===== config.mk =====
export PLATFORM = ihp-sg13g2
export DESIGN_NAME = popcount22_vecgen
export DESIGN_NICKNAME = d
export VERILOG_FILES = /design/src/rtl/popcount22_vecgen.sv
export SDC_FILE = /design/constraint.sdc
export NUM_CORES = 1
export LEC_CHECK = 0
export ABC_AREA = 1
export BUFFER_PORTS_ARGS = -buffer_cell sg13g2_buf_2
export CAP_MARGIN = 20
export CORE_AREA = 18 18 148 151
export CTS_CLUSTER_DIAMETER = 120
export DETAILED_ROUTE_END_ITERATION = 8
export DIE_AREA = 0 0 166 169
export PLACE_DENSITY = 0.86
export SLEW_MARGIN = 15
export SYNTH_ARGS = -nofsm -noshare
export SYNTH_HDL_FRONTEND = slang
export SYNTH_SLANG_ARGS = --single-unit

===== constraint.sdc =====
create_clock -name clk -period 4.7 [get_ports clk]
set_clock_uncertainty 0.1 [all_clocks]
set_input_delay 0.235 -clock clk [delete_from_list [all_inputs] [get_ports clk]]
set_output_delay 0.235 -clock clk [all_outputs]
set_load 0.1 [all_outputs]

===== src/rtl/popcount22_vecgen.sv =====
// rtl/popcount22_vecgen.sv - enumerates every N-bit vector of a given weight (Gosper order), optionally sweeping weights up to N
module popcount22_vecgen #(
    parameter int N  = 22,
    parameter int KW = 5,
    parameter int IW = 23
) (
    input  logic          clk,
    input  logic          rst,
    input  logic          start,
    input  logic [KW-1:0] k_in,
    input  logic          sweep,
    input  logic          abort,
    output logic [N-1:0]  vec_out,
    output logic [KW-1:0] ref_count,
    output logic          vec_valid,
    input  logic          vec_ready,
    output logic          vec_last,
    output logic [IW-1:0] vec_index,
    output logic          busy,
    output logic          done,
    output logic          err
);

    localparam logic [KW-1:0] NK = KW'(N);

    typedef enum logic [1:0] {
        S_IDLE,
        S_RUN,
        S_DONE
    } state_t;

    state_t        state, state_n;
    logic [N-1:0]  vec_r, vec_n;
    logic [KW-1:0] ref_r, ref_n;
    logic          valid_r, valid_n;
    logic [IW-1:0] idx_r, idx_n;
    logic          err_r, err_n;
    logic          sweep_r, sweep_n;
    logic          final_k;

    function automatic logic [N-1:0] low_ones(input logic [KW-1:0] k);
        low_ones = ~({N{1'b1}} << k);
    endfunction

    function automatic logic [N-1:0] high_ones(input logic [KW-1:0] k);
        high_ones = ~({N{1'b1}} >> k);
    endfunction

    // Smallest larger value with the same number of ones.
    function automatic logic [N-1:0] gosper_next(input logic [N-1:0] x);
        logic [N-1:0] c;
        logic [N-1:0] r;
        logic [N-1:0] s;
        int           tz;
        c  = x & (-x);
        r  = x + c;
        tz = 0;
        for (int i = N - 1; i >= 0; i--) begin
            if (x[i]) tz = i;
        end
        s = (x ^ r) >> 2;
        gosper_next = r | (s >> tz);
    endfunction

    assign final_k   = (vec_r == high_ones(ref_r));
    assign vec_out   = vec_r;
    assign ref_count = ref_r;
    assign vec_valid = valid_r;
    assign vec_index = idx_r;
    assign err       = err_r;
    assign busy      = (state == S_RUN);
    assign done      = (state == S_DONE);
    // In sweep mode only the all-ones vector closes the run.
    assign vec_last  = valid_r && (sweep_r ? (ref_r == NK) : final_k);

    always_ff @(posedge clk) begin
        if (rst) begin
            state   <= S_IDLE;
            vec_r   <= '0;
            ref_r   <= '0;
            valid_r <= 1'b0;
            idx_r   <= '0;
            err_r   <= 1'b0;
            sweep_r <= 1'b0;
        end else begin
            state   <= state_n;
            vec_r   <= vec_n;
            ref_r   <= ref_n;
            valid_r <= valid_n;
            idx_r   <= idx_n;
            err_r   <= err_n;
            sweep_r <= sweep_n;
        end
    end

    always_comb begin
        state_n = state;
        vec_n   = vec_r;
        ref_n   = ref_r;
        valid_n = valid_r;
        idx_n   = idx_r;
        err_n   = err_r;
        sweep_n = sweep_r;
        case (state)
            S_IDLE: begin
                if (start) begin
                    if (k_in > NK) begin
                        err_n = 1'b1;
                    end else begin
                        state_n = S_RUN;
                        vec_n   = low_ones(k_in);
                        ref_n   = k_in;
                        valid_n = 1'b1;
                        idx_n   = '0;
                        err_n   = 1'b0;
                        sweep_n = sweep;
                    end
                end
            end
            S_RUN: begin
                if (abort) begin
                    state_n = S_IDLE;
                    valid_n = 1'b0;
                end else if (valid_r && vec_ready) begin
                    idx_n = idx_r + IW'(1);
                    if (vec_last) begin
                        state_n = S_DONE;
                        valid_n = 1'b0;
                    end else if (final_k) begin
                        vec_n = low_ones(ref_r + KW'(1));
                        ref_n = ref_r + KW'(1);
                    end else begin
                        vec_n = gosper_next(vec_r);
                    end
                end
            end
            S_DONE: begin
                state_n = S_IDLE;
            end
            default: begin
                state_n = S_IDLE;
                valid_n = 1'b0;
            end
        endcase
    end

endmodule

==> impl_metrics.ini, run 1 <==
[timing]
fmax_ghz = 0.338
rsz0062_at_grt = no
drv_fanout = 0
tns_ns = 0
timing.final.crit_share_pct = 63.0
whs_ns = 0.0437
tightest_slew_ns = 0.291
setup_viol = 0
max_slew_margin_pct = 88.4
slew_viol_final = 0
hold_violations = 0
fin_crit_ns = 2.96

[route]
num_vias = 6239
totalWireLength_mm = 23.6
drt_iter0_drc = 534
wl_metal3_mm = 10.4
wl_metal4_mm = 1.86
top_layer = Metal5
wl_metal2_mm = 11.2
drc = 0
viasPerCell = 6.17
ant_nets = 0
firstDrtPassIters = 4
wire_per_inst_um = 23.3

[global_route]
grt_max_degree = 9
overflow = 0
antenna_found_initial = 0
grt_util_all_layers_pct = 11.2
grt_pass1_vias = 5893
grt_pass1_wl_mm = 36.6

[floorplan]
die_h_um = 169
rows = 34
fp.dieW_um = 166
coreArea_um2 = 16700
die_area_um2 = 28100
n_tap_cell = 0
io_pins = 66
start_util_pct = 59.1

[final_layout]
drive_gt1_share_pct = 14.4
layout_commonest_cell = nand2_1
utilization_pct = 64.9
layout_common_cells = 121 x nand2_1, 118 x inv_1, 113 x nor2_1, 89 x a21oi_1, 80 x o21ai_1
fillers = 977
area_growth_syn_to_layout_pct = 9.96
diodes = 0
nets = 1023
finalInstanceArea_um2 = 10800

[logic_synthesis]
yosysWarnings = 1
synth_top_area_cell = dfrbpq_1
ys_seq_elements = 55
syn_area_um2 = 9840
synth_cells = 888
synth_top_area_share_pct = 27.4
synth.distinct_cells = 35
synth_area_leaders = dfrbpq_1 27%, nand2_1 8.9%, nor2_1 8.3%, a21oi_1 8.2%, o21ai_1 7.4%
synth_seq_area_share_pct = 27.4
avgSynthCellArea_um2 = 11.1

[setup_path]
cp-end-kind = flop
cp-start-kind = flop
crit_type = reg2reg
crit_top_cell = nand2_2
critPathSlowestCell = dfrbpq_1
critical_path_required_ns = 4.71
crit_fanout = 6
critPathArrivalTime_ns = 2.97
slowest_delay_ns = 0.28

[clock_network]
cts_setup_buffers = 0
path_clk_slew_ns = 0.05
htreeDepth = 3
clk_latency_ns = 0.24
clockBufferDepth = 2
hold_buffers = 0
cts_resized = 0
clock-sinks = 55
cts_root_buf = buf_4
cts_tree = done
numCtsBuffers = 9

[power]
pwr_density_cell_nw_per_um2 = 143
ir_worst_vdd_uv = 2040
p_int_mw = 0.929
power_frac_comb_pct = 43.0
p_sw_mw = 0.619
leakage_nw = 394
p_clk_share_pct = 11.2
seqPwrFrac_pct = 45.8
switching_share_pct = 40.0

[place]
gp_congestion = 0.566
place_area_um2 = 10700
place_hpwl_mm = 20.0
portBuffers = 65

[run_status]
outcome = finished clean

[run]
maxCapViolations = 0

[worst_hold_path]
holdCritPathClass = in2reg
synth_stat cells, drive strengths merged:
master  number
nand4        5
xnor2       11
nor2b       12
nand2b      13
buf         46
tiehi        1
inv        124
o21ai       80
xor2         3
dfrbpq      55
a21oi       95
mux2         1
a221oi      11
nand2      154
nor2       131
nand3b       1
a22oi        9
nor4         9
and3         5
and2         2
a21o        13
and4         1
nand3       64
nor3        42
area by class of cell:
type	count	area, um^2	area share (%)
inverters	124	699	6.46
multi-input cells	662	6010	55.6
clock inverters	1	5.44	0.0503
flip-flops and latches	55	2690	24.9
tie cells	55	399	3.69
clock buffers	9	131	1.21
repair buffers	105	880	8.13
critical path: cells and delay by family (launching register included):
| family | cells | cell delay [ns] |
|---|---|---|
| simple gates | 27 | 2.11 |
| flops | 1 | 0.28 |
| compound gates | 1 | 0.06 |
| buf+inv | 5 | 0.26 |
metrics by stage:
stage          power, mW  std cells  setup WS (ns)
5_1_grt             1.63       1011           1.45
3_5_place_dp        1.37       1001           1.82
3_3_place_gp        1.36       1001           1.83
6_report            1.55       1011           1.74
2_1_floorplan       1.22        942           1.92
4_1_cts             1.53       1011           1.80
registers in the layout (all words and copies together), names as in the netlist:
name and cells:
err 1, ref_count 5, state 2, sweep_r 1, vec_index 23, vec_out 22, vec_valid 1
path summary, 6_finish.rpt:
kind / slack (ns) / cells past startpoint / endpoint / start
worst max-delay path: 1.74 / 33 / vec_out[4] / vec_out[1]
worst min-delay path: 0.04 / 2 / state[1] / abort
worst max register to register: 1.74 / 33 / vec_out[4] / vec_out[1]
worst min register to register: 0.19 / 1 / vec_index[22] / vec_index[22]
cells by family (layout without fill, tap and decap cells):
kind of cell / count (synthesis) / after routing / synth area share [%]
buf+inv: 170 / 239 / 11.5
mux: 1 / 1 / 0.184
flops: 55 / 55 / 27.4
other cells: 1 / 55 / 0.0738
xor+xnor: 14 / 14 / 2.07
compound gates: 208 / 208 / 20.8
simple gates: 439 / 439 / 38.1
power by group through the flow:
stage | logic, mW | registers (mW) | clock network, mW
global placement | 0.646 | 0.717 | 0
detailed placement | 0.649 | 0.718 | 0
floorplan | 0.414 | 0.806 | 0
finish | 0.665 | 0.710 | 0.173
CTS | 0.651 | 0.709 | 0.174
global route | 0.723 | 0.713 | 0.191
layer usage:
metal	vias to the layer above	global-route usage (%)
Metal5	-	0
Metal2	2763	28.5
Metal4	12	0.378
Metal1	3148	-
Metal3	316	17.4
Note: power is estimated with default switching activity, not from simulation.
==> run 2: changes to the inputs <==
--- a/config.mk
+++ b/config.mk
@@ -8,11 +8,11 @@
 export ABC_AREA = 1
 export BUFFER_PORTS_ARGS = -buffer_cell sg13g2_buf_2
 export CAP_MARGIN = 20
-export CORE_AREA = 18 18 148 151
+export CORE_AREA = 18 18 153 156
 export CTS_CLUSTER_DIAMETER = 120
 export DETAILED_ROUTE_END_ITERATION = 8
-export DIE_AREA = 0 0 166 169
-export PLACE_DENSITY = 0.86
+export DIE_AREA = 0 0 171 174
+export PLACE_DENSITY = 0.84
 export SLEW_MARGIN = 15
 export SYNTH_ARGS = -nofsm -noshare
 export SYNTH_HDL_FRONTEND = slang
==> constraint.sdc (replaced) <==
create_clock -name clk -period 2.7 [get_ports clk]
set_clock_uncertainty 0.1 [all_clocks]
set_input_delay 0.135 -clock clk [delete_from_list [all_inputs] [get_ports clk]]
set_output_delay 0.135 -clock clk [all_outputs]
set_load 0.1 [all_outputs]
==> run 2 against run 1 <==
The flow now finishes with violations (setup timing). Highest routed layer unchanged. Register-to-register slack got worse by 1.8 ns. Total power rose by 87%. Critical path depth fell by 2. First-iteration DRC count rose by 22%. Critical path type unchanged.
==> impl_metrics.ini, run 2 (synthesized netlist as in run 1, its figures left out) <==
[global_route]
overflow = 0
grt_util_all_layers_pct = 11.6
grt_pass1_wl_mm = 40.2
antenna_found_initial = 0
grt_max_degree = 9
grt_pass1_vias = 6346

[place]
post-place-ws_ns = -0.0618
place_hpwl_mm = 21.4
gp_congestion = 0.560
portBuffers = 65
dp_cells = 1044

[timing]
tightest_slew_ns = 0.300
fmax_ghz = 0.357
timing.final.crit_share_pct = 104
hold_violations = 0
slew_viol_final = 0
tns_ns = -1.19
rsz0062_at_grt = yes
setup_viol = 20
fin_ws_ns = -0.0976
fin_crit_ns = 2.80
max_slew_margin_pct = 88.0
drv_fanout = 0

[run]
maxCapViolations = 0

[power]
leakage_nw = 445
p_int_mw = 1.72
seqPwrFrac_pct = 42.0
p_clk_share_pct = 11.3
power_mw = 2.90
switching_share_pct = 40.5
p_sw_mw = 1.17
ir_worst_vdd_uv = 7250
power_frac_comb_pct = 46.7
pwr_density_cell_nw_per_um2 = 241

[worst_hold_path]
holdCritPathClass = in2reg
min_path_cells = 3
hp-start = k_in[0]
min_to = ref_count[0]

[setup_path]
rrSetupSlack_ns = -0.1
rr_startpoint = vec_out[1]
crit_type = reg2reg
slowest_delay_ns = 0.23
cp-start-kind = flop
crit_fanout = 5
worstReg2RegEnd = vec_out[10]
cp-startpoint = vec_out[1]
critPathArrivalTime_ns = 2.82
crit_top_cell = nand2_2
r2r_cells = 31
critical_path_required_ns = 2.72
cp-end-kind = flop
critPathSlowestCell = dfrbpq_2

[final_layout]
layout_common_cells = 161 x buf_1, 115 x inv_1, 109 x nor2_1, 92 x nand2_1, 80 x o21ai_1
drive_gt1_share_pct = 18.0
layout_commonest_cell = buf_1
largest_reg_flops = 23
diodes = 0
nets = 1147
area_growth_syn_to_layout_pct = 22.3
final_cells = 1140

[clock_network]
numCtsBuffers = 9
clock-sinks = 55
clockBufferDepth = 2
cts_tree = done
cts_root_buf = buf_4
path_clk_slew_ns = 0.06
htreeDepth = 3
clk_latency_ns = 0.24

[floorplan]
die_h_um = 174
coreArea_um2 = 18300
n_tap_cell = 0
rows = 36
start_util_pct = 53.8
io_pins = 66
fp.dieW_um = 171
die_area_um2 = 29800

[route]
num_vias = 6981
firstDrtPassIters = 5
wl_metal2_mm = 12.4
top_layer = Metal5
wl_metal4_mm = 3.53
drc = 0
wl_metal3_mm = 10.7
ant_nets = 0
totalWireLength_mm = 26.8
wire_per_inst_um = 23.5
viasPerCell = 6.12
drt_iter0_drc = 654

[run_status]
outcome = finished, violations left
violations = setup timing
-- run 2: how the worst max path moves through the flow --
stage / end / slack [ns] / depth (start not counted)
4_1_cts: vec_out[13] / 0.0005 / 28
3_5_place_dp: vec_out[12] / -0.06 / 33
3_3_place_gp: vec_out[12] / 0.08 / 33
5_1_grt: vec_out[14] / -0.26 / 31
6_report: vec_out[10] / -0.1 / 31
2_1_floorplan: vec_out[2] / 0.03 / 29
-- run 2: power by group through the flow --
stage / clock network [mW] / registers (mW) / logic, mW
final: 0.328 / 1.22 / 1.35
after global routing: 0.361 / 1.22 / 1.46
after CTS: 0.333 / 1.21 / 1.25
after detailed placement: 0 / 1.23 / 1.22
after global placement: 0 / 1.23 / 1.21
after floorplan: 0 / 1.40 / 0.720
-- run 2: cell type report --
class | count | area, um^2
Fill cell | 993 | 6250
Multi-Input combinational cell | 662 | 6210
Sequential cell | 55 | 2700
Timing Repair Buffer | 229 | 1850
Inverter | 124 | 704
Tie cell | 55 | 399
Clock buffer | 14 | 167
Clock inverter | 1 | 5.44
-- run 2: what timing repair did --
action,in CTS,in global routing
hold endpoints to repair,5,0
gates cloned,0,0
setup buffers,24,58
gates resized for setup,1,53
hold buffers,4,0
endpoints found under the setup margin,10,28
pin swaps,5,33
-- run 2: metal layers --
layer / track usage (%) / up-vias
Metal2: 29.2 / 3072
Metal3: 17.1 / 496
Metal4: 1.48 / 17
Metal5: 0 / -
Metal1: - / 3396
-- run 2: critical path: cells and delay by family (launching register included) --
family | cells | cell delay (ns)
compound gates | 2 | 0.21
buf+inv | 5 | 0.28
flops | 1 | 0.23
simple gates | 24 | 1.85
-- run 2: metrics by stage --
| stage | utilization [%] | hold WS (ns) | area, um^2 |
|---|---|---|---|
| 2_1_floorplan | - | 0.0955 | 10200 |
| 3_3_place_gp | 60.3 | 0.170 | 11000 |
| 3_5_place_dp | 60.3 | 0.181 | 11000 |
| 4_1_cts | 62.5 | 0.0347 | 11400 |
| 5_1_grt | 65.8 | 0.0381 | 12000 |
| 6_report | 65.8 | 0.0417 | 12000 |
==> run 3: changes to the inputs <==
--- a/config.mk
+++ b/config.mk
@@ -13,6 +13,7 @@
 export DETAILED_ROUTE_END_ITERATION = 8
 export DIE_AREA = 0 0 171 174
 export PLACE_DENSITY = 0.84
+export SETUP_SLACK_MARGIN = 0.1
 export SLEW_MARGIN = 15
 export SYNTH_ARGS = -nofsm -noshare
 export SYNTH_HDL_FRONTEND = slang
==> run 3 against run 2 <==
The run still ends with setup timing unresolved. Critical path type unchanged. Largest power group unchanged. Hold slack worse by 0.027 ns. Largest cell class unchanged. Register-to-register slack worse by 0.28 ns. Cell count up 6.2%. Sequential share of layout area shrank 1.2 points. Clock-buffer cell count is the same. Clock power increased by 4%. Setup slack worse by 0.28 ns. Global-route usage grew 0.92 points. Total power rose by 4.6%. Fmax decreased by 9.0%.
==> impl_metrics.ini, run 3 (synthesized netlist as in run 1, its figures left out) <==
[route]
totalWireLength_mm = 31.4
drt_iter0_drc = 926
firstDrtPassIters = 5
num_vias = 7775
wl_metal4_mm = 5.58
wl_metal2_mm = 13.9
drc = 0
wl_metal3_mm = 11.8
viasPerCell = 6.42
wire_per_inst_um = 26.0
ant_nets = 0

[timing]
max_slew_margin_pct = 85.6
fin_ws_ns = -0.373
slew_viol_final = 0
rsz0062_at_grt = yes
fin_crit_ns = 3.07
hold_violations = 0
tightest_slew_ns = 0.361
setup_viol = 21
drv_fanout = 0
fmax_ghz = 0.325
timing.final.crit_share_pct = 114

[place]
place_hpwl_mm = 21.4
place_area_um2 = 11000
gp_congestion = 0.575
portBuffers = 65
dp_cells = 1038

[worst_hold_path]
holdCritPathClass = in2reg

[setup_path]
critPathSlowestCell = dfrbpq_2
rrSetupSlack_ns = -0.37
cp-end-kind = flop
crit_type = reg2reg
critPathArrivalTime_ns = 3.10
slowest_delay_ns = 0.23
cp-start-kind = flop
crit_top_cell = buf_1
crit_fanout = 6
critical_path_required_ns = 2.73

[floorplan]
coreArea_um2 = 18300
start_util_pct = 53.8
io_pins = 66
fp.dieW_um = 171
rows = 36
die_h_um = 174
n_tap_cell = 0
die_area_um2 = 29800

[power]
pwr_density_cell_nw_per_um2 = 238
p_clk_share_pct = 11.2
seqPwrFrac_pct = 40.4
leakage_nw = 414
power_mw = 3.03
switching_share_pct = 41.6
ir_worst_vdd_uv = 3510
power_frac_comb_pct = 48.4
p_sw_mw = 1.26
p_int_mw = 1.77

[global_route]
overflow = 0
grt_pass1_vias = 6695
grt_max_degree = 9
grt_pass1_wl_mm = 43.1
grt_util_all_layers_pct = 12.5
antenna_found_initial = 0

[final_layout]
drive_gt1_share_pct = 21.7
layout_common_cells = 202 x buf_1, 115 x inv_1, 106 x nor2_1, 96 x buf_2, 86 x nand2_1
layout_commonest_cell = buf_1
multi_input_area_um2 = 6320
finalInstanceArea_um2 = 12700
area_growth_syn_to_layout_pct = 29.4
diodes = 0
fillers = 940
largest_reg_flops = 23
regArea_um2 = 2710
final_cells = 1211
nets = 1218
utilization_pct = 69.6

[clock_network]
clock-sinks = 55
cts_root_buf = buf_4
path_clk_slew_ns = 0.07
htreeDepth = 3
clockBufferDepth = 2
clk_latency_ns = 0.25
numCtsBuffers = 9
cts_tree = done

[run_status]
outcome = finished, violations left
violations = setup timing

[run]
maxCapViolations = 0
## run 3: area by class of cell
class,instances,share of cell area [%]
clock inverters,1,0.0428
repair buffers,300,19.1
flip-flops and latches,55,21.3
inverters,124,5.53
tie cells,55,3.14
multi-input cells,662,49.6
clock buffers,14,1.31
## run 3: metal layers
| metal | vias up | track usage [%] | part of all wire [%] |
|---|---|---|---|
| Metal1 | 3538 | - | - |
| Metal2 | 3462 | 31.5 | 44 |
| Metal3 | 750 | 17.7 | 38 |
| Metal4 | 25 | 2.58 | 18 |
| Metal5 | - | 0 | 0.50 |
## run 3: repair_timing
action / 4_1_cts / 5_1_grt
hold buffers: 3 / 0
gates resized for setup: 7 / 99
hold endpoints to repair: 5 / 0
pin swaps: 8 / 51
endpoints found under the setup margin: 19 / 28
setup buffers: 85 / 70
## run 3: final timing paths
kind	startpoint	end	cells past startpoint
worst max register to register	vec_out[3]	vec_out[6]	31
worst min-delay path	start	err	3
worst max-delay path	vec_out[3]	vec_out[6]	31
worst min register to register	err	err	2
## run 3: power by group through the flow
stage / clock network, mW / logic [mW] / registers, mW
after floorplan: 0 / 0.720 / 1.41
after global placement: 0 / 1.20 / 1.24
after detailed placement: 0 / 1.20 / 1.24
after CTS: 0.346 / 1.26 / 1.22
after global routing: 0.375 / 1.56 / 1.23
final: 0.340 / 1.47 / 1.23
## run 3: critical path, delay by kind of cell, from the launching register on
family | cells | cell delay, ns
buf+inv | 20 | 1.49
simple gates | 6 | 0.66
compound gates | 5 | 0.47
flops | 1 | 0.23
## run 3: stage by stage
step	hold WS, ns	setup WS, ns	setup TNS, ns
finish	0.0144	-0.373	-5.00
global route	0.0146	-0.485	-8.19
detailed placement	0.169	-0.00705	-0.00705
floorplan	0.0955	0.110	0
CTS	0.00962	0.100	0
global placement	0.171	0.0672	0
